The PDK used here is IHP SG13G2 with a modified .lib file: the timing, capacitance and power values were changed, while the .lef, .gds and wire RC files are unchanged. All results below are for the modified .lib, and differ from what the original PDK gives.

File: src/rtl/sata_fis_pkg.sv
`default_nettype none
// ----------------------------------------------------------------------------
// sata_fis_pkg: FIS type codes, receiver state encoding, type/length table.
// Rev 1.0
// ----------------------------------------------------------------------------
package sata_fis_pkg;

  localparam logic [7:0] FIS_REG_D2H      = 8'h34;
  localparam logic [7:0] FIS_PIO_SETUP    = 8'h5F;
  localparam logic [7:0] FIS_SET_DEV_BITS = 8'hA1;
  localparam logic [7:0] FIS_DMA_ACT      = 8'h39;

  typedef enum logic [1:0] {
    ST_IDLE = 2'd0,
    ST_RECV = 2'd1,
    ST_HOLD = 2'd2
  } rx_state_t;

  // Expected frame length in dwords; 0 marks an unsupported type.
  function automatic logic [7:0] fis_expected_len(input logic [7:0] fis_type);
    case (fis_type)
      FIS_REG_D2H, FIS_PIO_SETUP: return 8'd5;
      FIS_SET_DEV_BITS:           return 8'd2;
      FIS_DMA_ACT:                return 8'd1;
      default:                    return 8'd0;
    endcase
  endfunction

  function automatic logic fis_is_known(input logic [7:0] fis_type);
    case (fis_type)
      FIS_REG_D2H, FIS_PIO_SETUP, FIS_SET_DEV_BITS, FIS_DMA_ACT: return 1'b1;
      default:                                                   return 1'b0;
    endcase
  endfunction

endpackage
`default_nettype wire

File: src/rtl/sata_fis_ctrl_receiver.sv
`default_nettype none
// ----------------------------------------------------------------------------
// sata_fis_ctrl_receiver: control-FIS receiver with valid/ready output; optional SATA_FIS_RX_LEN_CHECK_EN.
// Rev 1.0
// ----------------------------------------------------------------------------
module sata_fis_ctrl_receiver
  import sata_fis_pkg::*;
#(
  parameter int MAX_LEN = 5,
  parameter int LEN_W   = $clog2(MAX_LEN + 2)
) (
  input  logic              clk,
  input  logic              reset,
  input  logic [31:0]       i_dat,
  input  logic              i_val,
  input  logic              i_eop,
  input  logic              i_err,
  output logic              i_rdy,
  output logic [7:0]        o_dat_type,
  output logic [7:0]        o_dat_status,
  output logic [7:0]        o_dat_error,
  output logic              o_dat_intr,
  output logic              o_dat_dir,
  output logic [47:0]       o_dat_address,
  output logic [15:0]       o_dat_scount,
  output logic [7:0]        o_dat_estatus,
  output logic [15:0]       o_dat_tcount,
  output logic [31:0]       o_dat_sactive,
  output logic [LEN_W-1:0]  o_dat_len,
  output logic              o_dat_badcrc,
  output logic              o_dat_badlen,
  output logic              o_dat_unknown,
  output logic              o_val,
  input  logic              o_rdy
);

  localparam logic [LEN_W-1:0] CNT_SAT = LEN_W'(MAX_LEN + 1);

  rx_state_t                state;
  logic [MAX_LEN-1:0][31:0] dw;
  logic [MAX_LEN-1:0][31:0] nxt_dw;
  logic [LEN_W-1:0]         cnt;
  logic [LEN_W-1:0]         nxt_cnt;
  logic                     err_acc;
  logic                     nxt_err;
  logic                     beat;
  logic                     first;
  logic                     dec_badlen;
  logic                     dec_unknown;
  logic                     unused_bits;

  assign i_rdy = (state != ST_HOLD) | o_rdy;
  assign beat  = i_val & i_rdy;
  // Any beat taken outside RECV opens a new frame, including one taken in HOLD.
  assign first = (state != ST_RECV);

  always_comb begin
    nxt_dw  = dw;
    nxt_cnt = cnt;
    nxt_err = err_acc;
    if (first) begin
      nxt_dw    = '0;
      nxt_dw[0] = i_dat;
      nxt_cnt   = LEN_W'(1);
      nxt_err   = i_err;
    end else begin
      for (int k = 1; k < MAX_LEN; k++) begin
        if (cnt == LEN_W'(k)) nxt_dw[k] = i_dat;
      end
      if (cnt != CNT_SAT) nxt_cnt = cnt + 1'b1;
      nxt_err = err_acc | i_err;
    end
  end

  always_comb begin
    dec_unknown = ~fis_is_known(nxt_dw[0][7:0]);
`ifdef SATA_FIS_RX_LEN_CHECK_EN
    dec_badlen  = ~dec_unknown & (8'(nxt_cnt) != fis_expected_len(nxt_dw[0][7:0]));
`else
    dec_badlen  = 1'b0;
`endif
  end

  assign unused_bits = ^nxt_dw;

  always_ff @(posedge clk) begin
    if (reset) begin
      state         <= ST_IDLE;
      dw            <= '0;
      cnt           <= '0;
      err_acc       <= 1'b0;
      o_val         <= 1'b0;
      o_dat_type    <= '0;
      o_dat_status  <= '0;
      o_dat_error   <= '0;
      o_dat_intr    <= 1'b0;
      o_dat_dir     <= 1'b0;
      o_dat_address <= '0;
      o_dat_scount  <= '0;
      o_dat_estatus <= '0;
      o_dat_tcount  <= '0;
      o_dat_sactive <= '0;
      o_dat_len     <= '0;
      o_dat_badcrc  <= 1'b0;
      o_dat_badlen  <= 1'b0;
      o_dat_unknown <= 1'b0;
    end else begin
      if (beat) begin
        dw      <= nxt_dw;
        cnt     <= nxt_cnt;
        err_acc <= nxt_err;
      end

      case (state)
        ST_IDLE, ST_RECV: begin
          if (beat) state <= i_eop ? ST_HOLD : ST_RECV;
        end
        ST_HOLD: begin
          if (beat)       state <= i_eop ? ST_HOLD : ST_RECV;
          else if (o_rdy) state <= ST_IDLE;
        end
        default: state <= ST_IDLE;
      endcase

      if (beat & i_eop) begin
        o_val         <= 1'b1;
        o_dat_type    <= nxt_dw[0][7:0];
        o_dat_status  <= nxt_dw[0][23:16];
        o_dat_error   <= nxt_dw[0][31:24];
        o_dat_intr    <= nxt_dw[0][14];
        o_dat_dir     <= nxt_dw[0][13];
        o_dat_address <= {nxt_dw[2][23:0], nxt_dw[1][23:0]};
        o_dat_scount  <= nxt_dw[3][15:0];
        o_dat_estatus <= nxt_dw[3][31:24];
        o_dat_tcount  <= nxt_dw[4][15:0];
        o_dat_sactive <= nxt_dw[1];
        o_dat_len     <= nxt_cnt;
        o_dat_badcrc  <= nxt_err;
        o_dat_badlen  <= dec_badlen;
        o_dat_unknown <= dec_unknown;
      end else if (o_rdy) begin
        o_val <= 1'b0;
      end
    end
  end

endmodule
`default_nettype wire
File: config.mk
export PLATFORM = ihp-sg13g2
export DESIGN_NAME = sata_fis_ctrl_receiver
export DESIGN_NICKNAME = d
export VERILOG_FILES = /design/src/rtl/sata_fis_pkg.sv /design/src/rtl/sata_fis_ctrl_receiver.sv
export SDC_FILE = /design/constraint.sdc
export NUM_CORES = 1
export LEC_CHECK = 0
export BUFFER_PORTS_ARGS = -buffer_cell sg13g2_buf_1
export CAP_MARGIN = 20
export CORE_UTILIZATION = 35
export CTS_BUF_LIST = sg13g2_buf_4 sg13g2_buf_8
export DETAILED_ROUTE_END_ITERATION = 7
export LIB_FILES = /design/modified/sg13g2_stdcell_typ_1p20V_25C.lib
export PLACE_DENSITY = 0.56
export SYNTH_ARGS = -nofsm -noshare
export SYNTH_HDL_FRONTEND = slang
export SYNTH_SLANG_ARGS = --single-unit
File: constraint.sdc
create_clock -name clk -period 1 [get_ports clk]
set_input_delay 0.1 -clock clk [delete_from_list [all_inputs] [get_ports clk]]
set_output_delay 0.1 -clock clk [all_outputs]
set_load 0.03 [all_outputs]
File: ihp-sg13g2_excerpts/config.mk
# Excerpt of ihp-sg13g2/config.mk
# A value set with ?= is a default, which the design's own settings replace.
export DONT_USE_CELLS += \
sg13g2_lgcp_1 \
sg13g2_sighold \
sg13g2_slgcp_1 \
sg13g2_dfrbp_2
export IO_PLACER_V ?= Metal2
export IO_PLACER_H ?= Metal3
export CORE_MARGIN ?= 17.5
export PLACE_DENSITY ?= 0.65
export MIN_ROUTING_LAYER    ?= Metal2
export MAX_ROUTING_LAYER    ?= Metal5
File: ihp-sg13g2_excerpts/tech.lef
# Excerpt of ihp-sg13g2/lef/sg13g2_tech.lef
LAYER Metal1
  TYPE ROUTING ;
  DIRECTION HORIZONTAL ;
  PITCH 0.42 ;
  WIDTH 0.16 ;
END Metal1
LAYER Metal2
  TYPE ROUTING ;
  DIRECTION VERTICAL ;
  PITCH 0.48 ;
  WIDTH 0.20 ;
END Metal2
LAYER Metal3
  TYPE ROUTING ;
  DIRECTION HORIZONTAL ;
  PITCH 0.42 ;
  WIDTH 0.20 ;
END Metal3
LAYER Metal4
  TYPE ROUTING ;
  DIRECTION VERTICAL ;
  PITCH 0.48 ;
  WIDTH 0.20 ;
END Metal4
LAYER Metal5
  TYPE ROUTING ;
  DIRECTION HORIZONTAL ;
  PITCH 0.42 ;
  WIDTH 0.20 ;
END Metal5
# Excerpt of ihp-sg13g2/lef/sg13g2_stdcell.lef
SITE CoreSite
  CLASS CORE ;
  SIZE 0.48 BY 3.78 ;
END CoreSite
File: ihp-sg13g2_excerpts/setRC.tcl
# Excerpt of ihp-sg13g2/setRC.tcl
# kohm/um and pF/um, for estimates until the routed wires are extracted.
set_layer_rc -layer Metal2 -resistance 2.53519E-03 -capacitance 1.69121E-04
set_layer_rc -layer Metal3 -resistance 1.54329E-03 -capacitance 1.82832E-04
set_layer_rc -layer Metal4 -resistance 6.31424E-04 -capacitance 1.66454E-04
set_layer_rc -layer Metal5 -resistance 6.84051E-04 -capacitance 8.57431E-05
set_wire_rc -signal -resistance 2.07259E-03 -capacitance 1.73072E-04
set_wire_rc -clock -resistance 2.48603E-03 -capacitance 1.44812E-04
File: ihp-sg13g2_excerpts/modified/cells.lib
/* Modified .lib (not the original IHP SG13G2 values) */
/* An excerpt, not the whole library; the values are the modified ones that the flow read. It holds,
   for a selection of cell families, the type with the most instances after synthesis of run 1. It
   also covers part of the worst setup path after synthesis of run 1. Some of that path's arcs have
   their delay table, with only the index points near the path's slews and loads. Of an arc's
   conditions, only those that set its delay on the path are kept. The other tables are samples, cut
   to their first index points. Everything else is left out. */
/* /design/modified/sg13g2_stdcell_typ_1p20V_25C.lib (modified) */
library (sg13g2_stdcell_typ_1p20V_25C) {
  delay_model : table_lookup;
  capacitive_load_unit (1,pf);
  leakage_power_unit : "1pW";
  time_unit : "1ns";
  voltage_unit : "1V";
  input_threshold_pct_fall : 50;
  input_threshold_pct_rise : 50;
  nom_voltage : 1.2;
  output_threshold_pct_fall : 50;
  output_threshold_pct_rise : 50;
  slew_lower_threshold_pct_fall : 20;
  slew_lower_threshold_pct_rise : 20;
  slew_upper_threshold_pct_fall : 80;
  slew_upper_threshold_pct_rise : 80;
  power_lut_template (POWER_7x7ds1) {
    variable_1 : input_transition_time;
    variable_2 : total_output_net_capacitance;
  }
  lu_table_template (TIMING_DELAY_7x7ds1) {
    variable_1 : input_net_transition;
    variable_2 : total_output_net_capacitance;
  }
  power_lut_template (passive_POWER_7x1ds1) {
    variable_1 : input_transition_time;
  }
  cell (sg13g2_a21o_2) {
    area : 14.5152;
    pin (X) {
      direction : "output";
      function : "((A1*A2)+B1)";
      max_capacitance : 0.6;
      timing () {
        related_pin : "A2";
        timing_sense : positive_unate;
        timing_type : combinational;
        when : "!B1";
        cell_fall (TIMING_DELAY_7x7ds1) {
          index_1 ("0.0186, 0.0966, 0.174");
          index_2 ("0.001, 0.0468, 0.078");
          values ( \
            "0.0816959, 0.132009, 0.156307", \
            "0.102534, 0.152885, 0.177348", \
            "0.11825, 0.169443, 0.193976" \
          );
        }
      }
    }
    pin (A1) {
      direction : "input";
      capacitance : 0.00229;
    }
    pin (A2) {
      direction : "input";
      capacitance : 0.00228498;
    }
    pin (B1) {
      direction : "input";
      capacitance : 0.00217134;
    }
  }
  cell (sg13g2_a21oi_1) {
    area : 9.072;
    cell_leakage_power : 168.281;
    pin (Y) {
      direction : "output";
      function : "!((A1*A2)+B1)";
      max_capacitance : 0.3;
      internal_power () {
        related_pin : "B1";
        rise_power (POWER_7x7ds1) {
          index_1 ("0.0186, 0.0966");
          index_2 ("0.001, 0.0234");
          values ( \
            "0.00313079, 0.00375545", \
            "0.0030478, 0.00340801" \
          );
        }
      }
    }
    pin (A1) {
      direction : "input";
      capacitance : 0.002381;
    }
    pin (A2) {
      direction : "input";
      capacitance : 0.0024091;
    }
    pin (B1) {
      direction : "input";
      capacitance : 0.00227385;
    }
  }
  cell (sg13g2_and2_1) {
    area : 9.072;
    cell_leakage_power : 218.8;
    pin (X) {
      direction : "output";
      function : "(A*B)";
      max_capacitance : 0.3;
      timing () {
        related_pin : "A";
        timing_sense : positive_unate;
        timing_type : combinational;
        cell_rise (TIMING_DELAY_7x7ds1) {
          index_1 ("0.0186, 0.0966, 0.174");
          index_2 ("0.001, 0.0234");
          values ( \
            "0.0417674, 0.0851017", \
            "0.0620469, 0.105994", \
            "0.0753549, 0.119823" \
          );
        }
      }
    }
    pin (A) {
      direction : "input";
      capacitance : 0.0019832;
    }
    pin (B) {
      direction : "input";
      capacitance : 0.00197817;
    }
  }
  cell (sg13g2_buf_1) {
    area : 7.2576;
    cell_leakage_power : 221.737;
    pin (X) {
      direction : "output";
      function : "A";
      max_capacitance : 0.3;
    }
    pin (A) {
      direction : "input";
      capacitance : 0.00203705;
    }
  }
  cell (sg13g2_buf_16) {
    area : 45.36;
    pin (X) {
      direction : "output";
      function : "A";
      max_capacitance : 4.8;
      timing () {
        related_pin : "A";
        timing_sense : positive_unate;
        timing_type : combinational;
        cell_fall (TIMING_DELAY_7x7ds1) {
          index_1 ("0.0186, 0.0966, 0.174");
          index_2 ("0.001, 0.3744, 0.624");
          values ( \
            "0.0568106, 0.116604, 0.148781", \
            "0.0901413, 0.151099, 0.183197", \
            "0.112271, 0.175067, 0.207273" \
          );
        }
      }
    }
    pin (A) {
      direction : "input";
      capacitance : 0.0153449;
    }
  }
  cell (sg13g2_dfrbpq_1) {
    area : 48.9888;
    cell_leakage_power : 827.036;
    pin (Q) {
      direction : "output";
      function : "IQ";
      max_capacitance : 0.3;
      timing () {
        related_pin : "CLK";
        timing_sense : non_unate;
        timing_type : rising_edge;
        cell_fall (TIMING_DELAY_7x7ds1) {
          index_1 ("0.0186, 0.0966, 0.174");
          index_2 ("0.001, 0.0234");
          values ( \
            "0.0971996, 0.131744", \
            "0.120893, 0.155517", \
            "0.136822, 0.171427" \
          );
        }
      }
    }
    pin (CLK) {
      direction : "input";
      capacitance : 0.00218805;
      internal_power () {
        rise_power (passive_POWER_7x1ds1) {
          index_1 ("0.0186, 0.0966");
          values ( \
            "0.0129248, 0.0124728" \
          );
        }
      }
    }
    pin (D) {
      direction : "input";
      capacitance : 0.0011215;
    }
    pin (RESET_B) {
      direction : "input";
      capacitance : 0.00401846;
    }
    ff (IQ,IQN) {
      clear : "RESET_B'";
      clocked_on : "CLK";
      next_state : "D";
    }
  }
  cell (sg13g2_inv_1) {
    area : 5.4432;
    cell_leakage_power : 139.237;
    pin (Y) {
      direction : "output";
      function : "!(A)";
      max_capacitance : 0.3;
      timing () {
        related_pin : "A";
        timing_sense : negative_unate;
        timing_type : combinational;
        cell_rise (TIMING_DELAY_7x7ds1) {
          index_1 ("0.0186, 0.0966");
          index_2 ("0.001, 0.0234");
          values ( \
            "0.0156292, 0.0645216", \
            "0.0302734, 0.096808" \
          );
        }
      }
    }
    pin (A) {
      direction : "input";
      capacitance : 0.00235131;
    }
  }
  cell (sg13g2_mux2_1) {
    area : 18.144;
    cell_leakage_power : 423.703;
    pin (X) {
      direction : "output";
      function : "(!S*A0)+(S*A1)";
      max_capacitance : 0.3;
      timing () {
        related_pin : "A0";
        timing_sense : positive_unate;
        timing_type : combinational;
        cell_rise (TIMING_DELAY_7x7ds1) {
          index_1 ("0.0186, 0.0966, 0.174");
          index_2 ("0.001, 0.0234, 0.039");
          values ( \
            "0.0489904, 0.092782, 0.120308", \
            "0.0710123, 0.11501, 0.142596", \
            "0.0859981, 0.13055, 0.158224" \
          );
        }
      }
    }
    pin (A0) {
      direction : "input";
      capacitance : 0.00255811;
    }
    pin (A1) {
      direction : "input";
      capacitance : 0.00265384;
    }
    pin (S) {
      direction : "input";
      capacitance : 0.00464629;
    }
  }
  cell (sg13g2_nand2_1) {
    area : 7.2576;
    cell_leakage_power : 220.988;
    pin (Y) {
      direction : "output";
      function : "!(A*B)";
      max_capacitance : 0.3;
      timing () {
        related_pin : "A";
        timing_sense : negative_unate;
        timing_type : combinational;
        cell_rise (TIMING_DELAY_7x7ds1) {
          index_1 ("0.0186, 0.0966");
          index_2 ("0.001, 0.0234");
          values ( \
            "0.0193103, 0.0738313", \
            "0.0371498, 0.110086" \
          );
        }
      }
      internal_power () {
        related_pin : "B";
        rise_power (POWER_7x7ds1) {
          index_1 ("0.0186, 0.0966, 0.174");
          index_2 ("0.001, 0.0234, 0.039");
          values ( \
            "0.00281968, 0.00303295, 0.00299727", \
            "0.00259917, 0.00283617, 0.00284369", \
            "0.00276733, 0.00274703, 0.00280067" \
          );
        }
      }
    }
    pin (A) {
      direction : "input";
      capacitance : 0.00300137;
    }
    pin (B) {
      direction : "input";
      capacitance : 0.00309724;
    }
  }
  cell (sg13g2_nor2_1) {
    area : 7.2576;
    cell_leakage_power : 204.821;
    pin (Y) {
      direction : "output";
      function : "!(A+B)";
      max_capacitance : 0.3;
    }
    pin (A) {
      direction : "input";
      capacitance : 0.00270621;
    }
    pin (B) {
      direction : "input";
      capacitance : 0.00259796;
    }
  }
  cell (sg13g2_nor2b_2) {
    area : 12.7008;
    pin (Y) {
      direction : "output";
      function : "!(A+!B_N)";
      max_capacitance : 0.6;
      timing () {
        related_pin : "B_N";
        timing_sense : positive_unate;
        timing_type : combinational;
        cell_fall (TIMING_DELAY_7x7ds1) {
          index_1 ("0.0186, 0.0966, 0.174");
          index_2 ("0.001, 0.0468");
          values ( \
            "0.0630446, 0.116799", \
            "0.096156, 0.150855", \
            "0.118334, 0.174289" \
          );
        }
      }
    }
    pin (A) {
      direction : "input";
      capacitance : 0.00504777;
    }
    pin (B_N) {
      direction : "input";
      capacitance : 0.00238562;
    }
  }
  cell (sg13g2_o21ai_1) {
    area : 9.072;
    cell_leakage_power : 293.805;
    pin (Y) {
      direction : "output";
      function : "!((A1+A2)*B1)";
      max_capacitance : 0.3;
      timing () {
        related_pin : "A1";
        timing_sense : negative_unate;
        timing_type : combinational;
        cell_rise (TIMING_DELAY_7x7ds1) {
          index_1 ("0.0186, 0.0966");
          index_2 ("0.001, 0.0234");
          values ( \
            "0.0380997, 0.127467", \
            "0.0543485, 0.145938" \
          );
        }
      }
    }
    pin (A1) {
      direction : "input";
      capacitance : 0.00340527;
    }
    pin (A2) {
      direction : "input";
      capacitance : 0.00337401;
    }
    pin (B1) {
      direction : "input";
      capacitance : 0.00324173;
    }
  }
  cell (sg13g2_or4_1) {
    area : 14.5152;
    cell_leakage_power : 352.47;
    pin (X) {
      direction : "output";
      function : "(A+B+C+D)";
      max_capacitance : 0.3;
      timing () {
        related_pin : "A";
        timing_sense : positive_unate;
        timing_type : combinational;
        cell_rise (TIMING_DELAY_7x7ds1) {
          index_1 ("0.0186, 0.0966");
          index_2 ("0.001, 0.0234");
          values ( \
            "0.044583, 0.0905461", \
            "0.0730158, 0.118878" \
          );
        }
      }
    }
    pin (A) {
      direction : "input";
      capacitance : 0.00196677;
    }
    pin (B) {
      direction : "input";
      capacitance : 0.00189783;
    }
    pin (C) {
      direction : "input";
      capacitance : 0.00187294;
    }
    pin (D) {
      direction : "input";
      capacitance : 0.00181054;
    }
  }
  cell (sg13g2_tiehi) {
    area : 7.2576;
    cell_leakage_power : 79.5506;
    pin (L_HI) {
      direction : "output";
      function : "1";
    }
  }
  cell (sg13g2_xnor2_1) {
    area : 14.5152;
    cell_leakage_power : 327.209;
    pin (Y) {
      direction : "output";
      function : "!(A^B)";
      max_capacitance : 0.3;
      timing () {
        related_pin : "A";
        timing_sense : non_unate;
        timing_type : combinational;
        cell_rise (TIMING_DELAY_7x7ds1) {
          index_1 ("0.0186, 0.0966");
          index_2 ("0.001, 0.0234");
          values ( \
            "0.0500444, 0.171502", \
            "0.0753828, 0.201096" \
          );
        }
      }
    }
    pin (A) {
      direction : "input";
      capacitance : 0.00539692;
    }
    pin (B) {
      direction : "input";
      capacitance : 0.00488478;
    }
  }
}
The following results are with the modified .lib, not the original.
# Use of the excerpt's cells after synthesis of run 1
# synth_cell_usage
cell_type,n,total_area_um2
nand2_1,376,2728.9
a21oi_1,269,2440.4
dfrbpq_1,256,12541.1
buf_1,69,500.8
mux2_1,67,1215.6
o21ai_1,60,544.3
nor2_1,33,239.5
nor2b_2,17,215.9
buf_16,12,544.3
inv_1,12,65.3
or4_1,2,29.0
xnor2_1,2,29.0
a21o_2,1,14.5
and2_1,1,9.1
tiehi,1,7.3
other types (19),301,3570.6
total,1479,24695.6

# Cell delays on the worst setup path before layout of run 1
# OpenSTA, ideal clock, no wires.
# synth_path_start
path_type,reg2reg
launch_clock_arrival_ns,0.0000
# synth_arcs
cell_type,arc,edge_in_out,in_slew_ns,load_pF,cell_delay_ns
dfrbpq_1,CLK->Q,rise->fall,0.0000,0.0076,0.1017
buf_8,A->X,fall->fall,0.0210,0.0159,0.0625
nor2b_2,B_N->Y,fall->fall,0.0195,0.0147,0.0795
a21o_2,A2->X,fall->fall,0.0363,0.0151,0.1019
buf_16,A->X,fall->fall,0.0317,0.0508,0.0704
buf_16,A->X,fall->fall,0.0233,0.1284,0.0792
buf_16,A->X,fall->fall,0.0358,0.0331,0.0693
o21ai_1,A1->Y,fall->rise,0.0205,0.0024,0.0442
nor2b_2,B_N->Y,rise->rise,0.0357,0.0011,0.0785
# synth_capture
t_arrival_ns,0.6873
t_required_ns,0.9237
path_slack_ns,0.2365

The following results are with the modified .lib, not the original.
==> run metrics, run 1 <==
worst setup path category reg2reg; fin util 0.4149; Max-Cap Viols 0; sequential element share of the synthesized area 0.5078; Synth Instances 1479; status completed; share of cells above drive strength 1 0.07855; DR pass1 iterations 4; CP max stage delay 0.14 ns; GRT overflow 0; Static Leak between 3000 and 4000 nW; Yosys top cell area share 0.5078; Critical path buffers and inverters 3; relative max-transition margin 0.8919; RSZ-0062 raised after global routing no; buffer depth of the longest clock path 3; Max VDD drop around 18 mV; gpl congestion 0.4957; crit-path cells nor2b_2, a21o_2, buf_8, buf_8, buf_1, nand2_1, o21ai_1, nor2b_2; fillcell total 4356; largest net degree at the start of global routing 9; YS warnings 1; I/O pin count 192; Post-DRT Antenna Nets 0; Crit-path slowest cell dfrbpq_1; Max Freq ~1100 MHz; # DRC 0; htree depth 3; Post-Syn Area about 25000 um^2; Chip Width 300.6 um; Routed WL per cell between 20 and 30 um; worst slew pin tran around 0.27 ns; Pins Over Slew Limit 0; final hold viol count 0; layout net count 2077; final setup TNS 0 ns; synthesis-stage register bit count 256; All-Layer GR Usage 0.07971; max-fanout violation count 0; Layout Area Growth over Synthesis 16.10%; 1st-iter DRT viols 530; Yosys cell types 34; arrival time at the worst endpoint roughly 1.1 ns; CTS tree built; CP top delay family simple AND/OR/NAND/NOR gates; area of the core 69110 um^2; Critical Path RT 1.17 ns; syn_area_per_cell ~17 um^2; nature of the critical path endpoint register; placed insts 1991; # port buffers 190; kind of start point of the critical path register; ANT cells 0; Clock Latency Late Sink 0.24 ns; vias in the first global route 11622; Place WS 0.02977 ns; Final min period 0.9296 ns; post-DR vias/cell around 5.5; TAP cells 0; Setup WS post-layout roughly 0.070 ns; most common cell after layout, fill and taps aside nand2_1; via count 11300; clk sinks 256; Layout Cells excl Fill 2037; total wire length 55.92 mm; Die ar. between 90000 and 100000 um^2; commonest non-fill, non-tap cells in the layout 376 x nand2_1, 358 x buf_1, 269 x a21oi_1, 256 x dfrbpq_1, 256 x tiehi; root buffer cell buf_8; CTS Buf Count 41; period utilisation layout 0.9296; Final HPWL DP around 44 mm; first-pass GRT wire length 84.02 mm; skew final 0.007639 ns; Clk pin slew, worst setup/hold paths about 0.030 ns; Row Count 69; Die Ht 300.6 um; pwr dens 830.3 nW/um^2; effective utilization at floorplan 0.3574; worst hold path class in2reg; maximum fanout along the worst path 8; antenna violations before repair 0; area leader, netlist dfrbpq_1; endpoints failing setup 0; largest cells by area after synthesis dfrbpq_1 51%, nand2_1 11%, a21oi_1 9.9%; Tot Pwr ~24 mW
## per-layer routing
layer   up-vias  track usage  routed length (um)
Metal1     6019            -                   -
Metal2     5107       0.1854               28380
Metal3      172       0.1359               26460
Metal4        2     0.001837                1068
Metal5        -            0                   8
## path summary, 6_finish.rpt
| kind | startpoint | to | slack, ns | cells after the start |
|---|---|---|---|---|
| worst max-delay path | state[1]$_SDFFE_PP0P_ | o_dat_estatus[4]$_SDFFE_PP0P_ | 0.07 | 8 |
| worst min-delay path | i_val | state[1]$_SDFFE_PP0P_ | 0.05 | 3 |
| worst max register to register | state[1]$_SDFFE_PP0P_ | o_dat_estatus[4]$_SDFFE_PP0P_ | 0.07 | 8 |
| worst min register to register | o_dat_sactive[30]$_SDFFE_PP0P_ | o_dat_sactive[30]$_SDFFE_PP0P_ | 0.18 | 2 |
## tightest hold or removal path, cell delays in order
cell and delay, ns:
buf_1 0.07, nand2_1 0.05, a221oi_1 0.05
## what timing repair did
item / in CTS / in global routing
setup endpoints to repair: 0 / 13
gates resized for setup: 0 / 2
hold buffers: 1 / 0
endpoints found under the hold margin: 1 / 0
setup buffers: 0 / 4
## sequential cells by signal, summed over array words and instances (netlist names)
signal,flops
o_val,1
o_dat_estatus,8
o_dat_type,8
o_dat_dir,1
cnt,3
o_dat_scount,16
o_dat_error,8
err_acc,1
o_dat_tcount,16
o_dat_len,3
o_dat_unknown,1
dw,122
o_dat_sactive,8
o_dat_address,48
o_dat_intr,1
o_dat_status,8
state,2
o_dat_badcrc,1
## cells in the mapped netlist (all sizes together)
cell type and count:
nor3 9, or4 2, nor2b 31, a21o 3, a21oi 281, dfrbpq 256
nand2 377, a221oi 5, buf 172, nand3b 1, and2 1, nand3 140
tielo 1, xnor2 2, nand4 4, a22oi 4, inv 13, xor2 1
mux2 67, nand2b 4, nor2 44, o21ai 60, tiehi 1
## through the flow
| step | instance area (um^2) | hold WS, ns |
|---|---|---|
| 3_3_place_gp | 27620 | 0.1771 |
| 5_1_grt | 28670 | 0.04088 |
| 6_report | 28670 | 0.04804 |
| 2_1_floorplan | 26550 | 0.1665 |
| 4_1_cts | 28610 | 0.02841 |
| 3_5_place_dp | 27620 | 0.1792 |
## power by group
| part | switching [mW] | internal [mW] |
|---|---|---|
| clock | 2.41 | 3.36 |
| sequential | 0.0698 | 16.5 |
| combinational | 0.974 | 0.539 |
| total | 3.45 | 20.4 |
## area by class of cell
cell class	instances	area, um^2	area share
inverter	13	76.20	0.002658
tie	257	1865	0.06505
multi-input combinational	1036	9506	0.3315
sequential	256	12540	0.4374
clock buffer	41	967.1	0.03373
timing repair buffer	434	3718	0.1297
## cells by family (layout without fill, tap and decap cells)
logic type | Yosys count | in the layout | synth area share
AND/OR/NAND/NOR | 613 | 613 | 0.1997
AO/OA/AOI/OAI | 353 | 353 | 0.1342
flip-flops | 256 | 256 | 0.5078
buffers and inverters | 185 | 488 | 0.1067
multiplexers | 67 | 67 | 0.04923
XOR/XNOR | 3 | 3 | 0.001763
other | 2 | 257 | 0.0005878
(Power assumes the default switching activity.)
==> inputs of run 2 (changes only) <==
--- a/config.mk
+++ b/config.mk
@@ -5,13 +5,15 @@
 export SDC_FILE = /design/constraint.sdc
 export NUM_CORES = 1
 export LEC_CHECK = 0
-export BUFFER_PORTS_ARGS = -buffer_cell sg13g2_buf_1
 export CAP_MARGIN = 20
+export CELL_PAD_IN_SITES_DETAIL_PLACEMENT = 0
+export CELL_PAD_IN_SITES_GLOBAL_PLACEMENT = 1
 export CORE_UTILIZATION = 35
 export CTS_BUF_LIST = sg13g2_buf_4 sg13g2_buf_8
 export DETAILED_ROUTE_END_ITERATION = 7
+export DONT_BUFFER_PORTS = 1
 export LIB_FILES = /design/modified/sg13g2_stdcell_typ_1p20V_25C.lib
-export PLACE_DENSITY = 0.56
+export PLACE_DENSITY = 0.63
 export SYNTH_ARGS = -nofsm -noshare
 export SYNTH_HDL_FRONTEND = slang
 export SYNTH_SLANG_ARGS = --single-unit
The following results are with the modified .lib, not the original.
==> run 2 against run 1 <==
  * The flow now finishes with violations (negative hold slack)
  * Critical path depth is the same
  * Combinational power shrank 9.9%
  * Core utilization shrank 1.3 points
  * Clock power shrank 0.7%
  * Via count shrank 5.0%
  * Sequential power is essentially flat
  * Setup slack lost 0.022 ns
  * First-iteration DRC count shrank 8.9%
  * Cell count shrank 10%
  * Count of clock-buffer cells in the layout is the same
  * Register-to-register slack is essentially flat
  * Sequential share of layout area grew 1.4 points
  * Highest routed layer unchanged
==> run metrics, run 2 (synthesis results as in run 1) <==
status finished, violations left (was completed); failing checks negative hold slack; kind of start point of the critical path input pin (was register); Critical Path RT 1.16 ns (was 1.17 ns); worst setup path category in2reg (was reg2reg); Final min period 0.9519 ns (was 0.9296 ns); Layout Cells excl Fill 1831 (was 2037); Die Ht 300.6 um (unchanged); Routed WL per cell 31.16 um (was 27.45 um); most common cell after layout, fill and taps aside nand2_1 (unchanged); CTS tree built (unchanged); final hold viol count 88 (was 0); # DRC 0 (unchanged); via count 10735 (was 11300); worst slew pin tran 0.2666 ns (was 0.2711 ns); vias in the first global route 11153 (was 11622); Layout Area Growth over Synthesis 12.42% (was 16.10%); nature of the critical path endpoint register (unchanged); Metal3 GRT Util 0.1412 (was 0.1359); Reg with most FFs dw (unchanged); htree depth 3 (unchanged); antenna violations before repair 0 (unchanged); Post-DRT Antenna Nets 0 (unchanged); pwr dens 853.6 nW/um^2 (was 830.3 nW/um^2); DR pass1 iterations 5 (was 4); layout net count 1871 (was 2077); Critical path buffers and inverters 4 (was 3); I/O pin count 192 (unchanged); TAP cells 0 (unchanged); Clock Latency Late Sink 0.25 ns (was 0.24 ns); Clk pin slew, worst setup/hold paths 0.03 ns (about the same); Static Leak 3858 nW (was 3765 nW); clk sinks 256 (unchanged); Metal2 usage 0.1886 (was 0.1854); Max-Cap Viols 0 (unchanged); ANT cells 0 (unchanged); Die ar. 90380 um^2 (unchanged); skew final 0.01071 ns (was 0.007639 ns); # port buffers 0 (was 190); Final HPWL DP 40.23 mm (was 44.17 mm); largest net degree at the start of global routing 258 (was 9); GRT overflow 0 (unchanged); flop2flop setup slack 0.08 ns (was 0.07 ns); worst hold path class in2reg (unchanged); Crit-path slowest cell dlygate4sd3_1 (was dfrbpq_1); maximum fanout along the worst path 8 (unchanged); Chip Width 300.6 um (unchanged); 1st-iter DRT viols 483 (was 530); post-DR vias/cell 5.863 (was 5.547); area of the core 69110 um^2 (unchanged); WHS -0.07291 ns (was 0.04804 ns); total wire length 57.06 mm (was 55.92 mm); effective utilization at floorplan 0.3574 (unchanged); max-fanout violation count 0 (unchanged); Pins Over Slew Limit 0 (unchanged); CP top delay family buffers and inverters (was simple AND/OR/NAND/NOR gates); max reg flops 122 (unchanged); Row Count 69 (unchanged); Max VDD drop 14.59 mV (was 18.26 mV); CTS Buf Count 41 (unchanged); Max Freq 1051 MHz (was 1076 MHz); All-Layer GR Usage 0.08151 (was 0.07971); gpl congestion 0.4948 (was 0.4957); relative max-transition margin 0.8937 (was 0.8919); root buffer cell buf_8 (unchanged); routing usage on Metal4 0 (was 0.001837); buffer depth of the longest clock path 3 (unchanged); share of cells above drive strength 1 0.09339 (was 0.07855); commonest non-fill, non-tap cells in the layout 376 x nand2_1, 269 x a21oi_1, 256 x dfrbpq_1, 256 x tiehi, 140 x nand3_1 (was 376 x nand2_1, 358 x buf_1, 269 x a21oi_1, 256 x dfrbpq_1, 256 x tiehi); final setup TNS 0 ns (unchanged); first-pass GRT wire length 84.13 mm (was 84.02 mm); CP max stage delay 0.35 ns (was 0.14 ns); Tot Pwr 23.70 mW (was 23.81 mW); endpoints failing setup 0 (unchanged); gr busiest metal Metal2 (unchanged); placed insts 1734 (was 1991); largest registers dw x122, o_dat_address x48 (unchanged); crit-path cells dlygate4sd3_1, nand2b_1, o21ai_1, buf_4, buf_8, buf_1, nand2_1, a21oi_1 (was nor2b_2, a21o_2, buf_8, buf_8, buf_1, nand2_1, o21ai_1, nor2b_2); period utilisation layout 0.9519 (was 0.9296); arrival time at the worst endpoint 1.11 ns (was 1.10 ns); RSZ-0062 raised after global routing yes (was no)
run 2: changes by cell type in the layout (fill, tap and decap cells not counted), sizes merged:
cell / change
buf: -255
dlygate4sd3: +49
run 2: area by class of cell:
type	instances	area (um^2)
fillers	4322	41340
flip-flops and latches	256	12540
multi-input cells	1036	9509
repair buffers	228	2803
tie cells	257	1865
clock buffers	41	967.1
inverters	13	76.20
run 2: where the power goes:
group	total (mW)	switching (mW)	internal, mW
Sequential	16.6	0.152	16.5
Clock	5.73	2.37	3.36
Combinational	1.36	0.760	0.601
run 2: what timing repair did:
action                                  in CTS  in global routing
hold endpoints to repair                   130                 11
hold buffers                                45                  5
endpoints found under the setup margin       0                 76
setup buffers                                0                  6
gates resized for setup                      0                  7
run 2: metrics by stage:
step	hold slack (ns)	instance area [um^2]	setup slack [ns]	utilization
after CTS	-0.05958	27600	0.003239	0.3994
after floorplan	0.1665	26550	0.2365	-
final	-0.07291	27760	0.04812	0.4017
after global placement	0.1566	25890	0.09498	0.3747
after detailed placement	0.1571	25900	0.02159	0.3748
after global routing	-0.001456	27760	-0.01607	0.4017
run 2: worst paths after layout:
| path | startpoint | endpoint | cells past startpoint |
|---|---|---|---|
| setup / recovery | o_rdy | dw[39]$_SDFFE_PP0P_ | 8 |
| hold / removal | reset | o_dat_error[3]$_SDFFE_PP0P_ | 1 |
| hold reg to reg | dw[141]$_SDFFE_PP0P_ | dw[141]$_SDFFE_PP0P_ | 2 |
| setup reg to reg | cnt[1]$_SDFFE_PP0P_ | o_dat_address[35]$_SDFFE_PP0P_ | 7 |
run 2: worst register-to-register path: cells and delay by family (launching register included):
kind                   cells  stage delay [ns]
AO/OA/AOI/OAI              1             0.06
flip-flops                 1             0.15
AND/OR/NAND/NOR            2             0.25
buffers and inverters      3             0.29
multiplexers               1             0.08
run 2: metal layers:
| layer | part of all wire | routed length, um |
|---|---|---|
| Metal2 | 0.51 | 28990 |
| Metal3 | 0.48 | 27130 |
| Metal4 | 0.016 | 907 |
| Metal5 | 0.00051 | 29 |
==> inputs of run 3 (changes only) <==
--- a/config.mk
+++ b/config.mk
@@ -13,7 +13,7 @@
 export DETAILED_ROUTE_END_ITERATION = 7
 export DONT_BUFFER_PORTS = 1
 export LIB_FILES = /design/modified/sg13g2_stdcell_typ_1p20V_25C.lib
-export PLACE_DENSITY = 0.63
+export PLACE_DENSITY_LB_ADDON = 0.12
 export SYNTH_ARGS = -nofsm -noshare
 export SYNTH_HDL_FRONTEND = slang
 export SYNTH_SLANG_ARGS = --single-unit
The following results are with the modified .lib, not the original.
==> run 3 against run 2 <==
  * The flow still finishes with violations (negative hold slack)
  * Count of clock-buffer cells in the layout did not move
  * Global-route usage rose by 0.21 points
  * Clock skew rose by 0.0018 ns
  * Largest power group unchanged
  * Highest routed layer is now Metal4
==> run metrics, run 3 (synthesis results as in run 1) <==
arrival time at the worst endpoint 1.13 ns (was 1.11 ns); I/O pin count 192 (unchanged); Place WS 0.08302 ns (was 0.02159 ns); CP top delay family buffers and inverters (unchanged); relative max-transition margin 0.9116 (was 0.8937); Clock Latency Late Sink 0.25 ns (about the same); worst hold path cell count 1 (unchanged); Routed WL per cell 31.73 um (was 31.16 um); status finished, violations left (unchanged); All-Layer GR Usage 0.08362 (was 0.08151); Max VDD drop 15.49 mV (was 14.59 mV); Reg with most FFs dw (unchanged); TAP cells 0 (unchanged); total wire length 58.50 mm (was 57.06 mm); buffer depth of the longest clock path 3 (unchanged); DR pass1 iterations 5 (unchanged); Post-DRT Antenna Nets 0 (unchanged); CTS Buf Count 41 (unchanged); Max-Cap Viols 0 (unchanged); most common cell after layout, fill and taps aside nand2_1 (unchanged); Die ar. 90380 um^2 (unchanged); Crit-path slowest cell dlygate4sd3_1 (unchanged); vias in the first global route 11215 (was 11153); commonest non-fill, non-tap cells in the layout 376 x nand2_1, 269 x a21oi_1, 256 x dfrbpq_1, 256 x tiehi, 140 x nand3_1 (unchanged); worst setup path category in2reg (unchanged); # DRC 0 (unchanged); # port buffers 0 (unchanged); effective utilization at floorplan 0.3574 (unchanged); flop2flop setup slack 0.06 ns (was 0.08 ns); largest registers dw x122, o_dat_address x48 (unchanged); failing checks negative hold slack (unchanged); maximum fanout along the worst path 8 (unchanged); CP max stage delay 0.37 ns (was 0.35 ns); GRT overflow 0 (unchanged); endpoints failing setup 0 (unchanged); worst hold path class in2reg (unchanged); worst slew pin tran 0.2217 ns (was 0.2666 ns); WHS -0.06716 ns (was -0.07291 ns); Pins Over Slew Limit 0 (unchanged); Row Count 69 (unchanged); Static Leak 3850 nW (was 3858 nW); Die Ht 300.6 um (unchanged); root buffer cell buf_8 (unchanged); via count 10650 (was 10735); post-DR vias/cell 5.775 (was 5.863); nature of the critical path endpoint register (unchanged); period utilisation layout 0.9605 (was 0.9519); crit-path cells dlygate4sd3_1, nand2b_1, o21ai_1, buf_1, buf_2, nand2_1, a21oi_1 (was dlygate4sd3_1, nand2b_1, o21ai_1, buf_4, buf_8, buf_1, nand2_1, a21oi_1); max reg flops 122 (unchanged); fin area 27650 um^2 (was 27760 um^2); Clk pin slew, worst setup/hold paths 0.03 ns (about the same); Layout Area Growth over Synthesis 11.95% (was 12.42%); Setup WS post-layout 0.03948 ns (was 0.04812 ns); antenna violations before repair 1 (was 0); first-pass GRT wire length 85.45 mm (was 84.13 mm); area of the core 69110 um^2 (unchanged); Critical path buffers and inverters 3 (was 4); Cell Area, Placed 25730 um^2 (was 25900 um^2); Hold Path End dw[120]$_SDFFE_PP0P_ (was o_dat_error[3]$_SDFFE_PP0P_); reg-to-reg critical path startpoint state[1]$_SDFFE_PP0P_ (was cnt[1]$_SDFFE_PP0P_); Max Freq 1041 MHz (was 1051 MHz); Critical Path RT 1.16 ns (about the same); pwr dens 857.5 nW/um^2 (was 853.6 nW/um^2); ANT cells 0 (unchanged); Final min period 0.9605 ns (was 0.9519 ns); gpl congestion 0.4944 (was 0.4948); HP Start reset (unchanged); skew final 0.01251 ns (was 0.01071 ns); max-fanout violation count 0 (unchanged); final hold viol count 192 (was 88); htree depth 3 (unchanged); Final HPWL DP 40.83 mm (was 40.23 mm); clk sinks 256 (unchanged); CTS tree built (unchanged); largest net degree at the start of global routing 225 (was 258); FF-to-FF path depth 5 (was 7); 1st-iter DRT viols 422 (was 483); layout net count 1884 (was 1871); Reg-to-Reg End o_val$_SDFFE_PP0P_ (was o_dat_address[35]$_SDFFE_PP0P_); share of cells above drive strength 1 0.08894 (was 0.09339); kind of start point of the critical path input pin (unchanged); Chip Width 300.6 um (unchanged)
-- run 3: cell count changes in the layout (fill, tap and decap cells not counted) --
| cell | delta |
|---|---|
| nor2b_2 | -1 |
| dlygate4sd3_1 | +2 |
| buf_4 | -7 |
| buf_1 | +17 |
| nor2b_1 | +1 |
| buf_8 | -12 |
| buf_2 | +13 |
-- run 3: layer usage --
layer	vias to the layer above	track usage	wire, um
Metal4	0	0	721
Metal3	108	0.1488	28750
Metal1	5634	-	-
Metal2	4908	0.1886	29030
Metal5	-	0	0
-- run 3: worst max path at each step --
stage / start / end / slack (ns) / cells after the start
floorplan: state[1]$_SDFFE_PP0P_ / o_dat_scount[10]$_SDFFE_PP0P_ / 0.24 / 8
global placement: cnt[1]$_SDFFE_PP0P_ / o_dat_address[40]$_SDFFE_PP0P_ / 0.11 / 7
detailed placement: cnt[1]$_SDFFE_PP0P_ / o_dat_address[40]$_SDFFE_PP0P_ / 0.08 / 7
CTS: o_rdy / dw[100]$_SDFFE_PP0P_ / 0.0008 / 7
global route: state[1]$_SDFFE_PP0P_ / o_val$_SDFFE_PP0P_ / -0.007 / 5
finish: o_rdy / dw[138]$_SDFFE_PP0P_ / 0.04 / 7
-- run 3: cell type report --
| type | instances | area, um^2 |
|---|---|---|
| multi-input combinational | 1036 | 9506 |
| clock buffer | 41 | 967.1 |
| tie | 257 | 1865 |
| inverter | 13 | 76.20 |
| sequential | 256 | 12540 |
| timing repair buffer | 241 | 2693 |
| fill | 4370 | 41460 |
-- run 3: through the flow --
stage / power [mW] / instances / utilization / TNS, ns
after detailed placement: 17.84 / 1742 / 0.3723 / 0
after global routing: 24.40 / 1844 / 0.4001 / -0.007238
final: 23.71 / 1844 / 0.4001 / 0
after global placement: 17.84 / 1742 / 0.3723 / 0
after floorplan: 17.80 / 1734 / - / 0
after CTS: 23.81 / 1831 / 0.3977 / 0
-- run 3: repair_timing --
item | in CTS | in global routing
hold buffers | 48 | 4
setup endpoints to repair | 0 | 34
setup buffers | 0 | 3
gates resized for setup | 0 | 9
hold endpoints to repair | 123 | 5
-- run 3: power breakdown --
group,switching (mW),internal [mW]
clock network,2.41,3.36
logic,0.768,0.562
registers,0.155,16.5
total,3.33,20.4
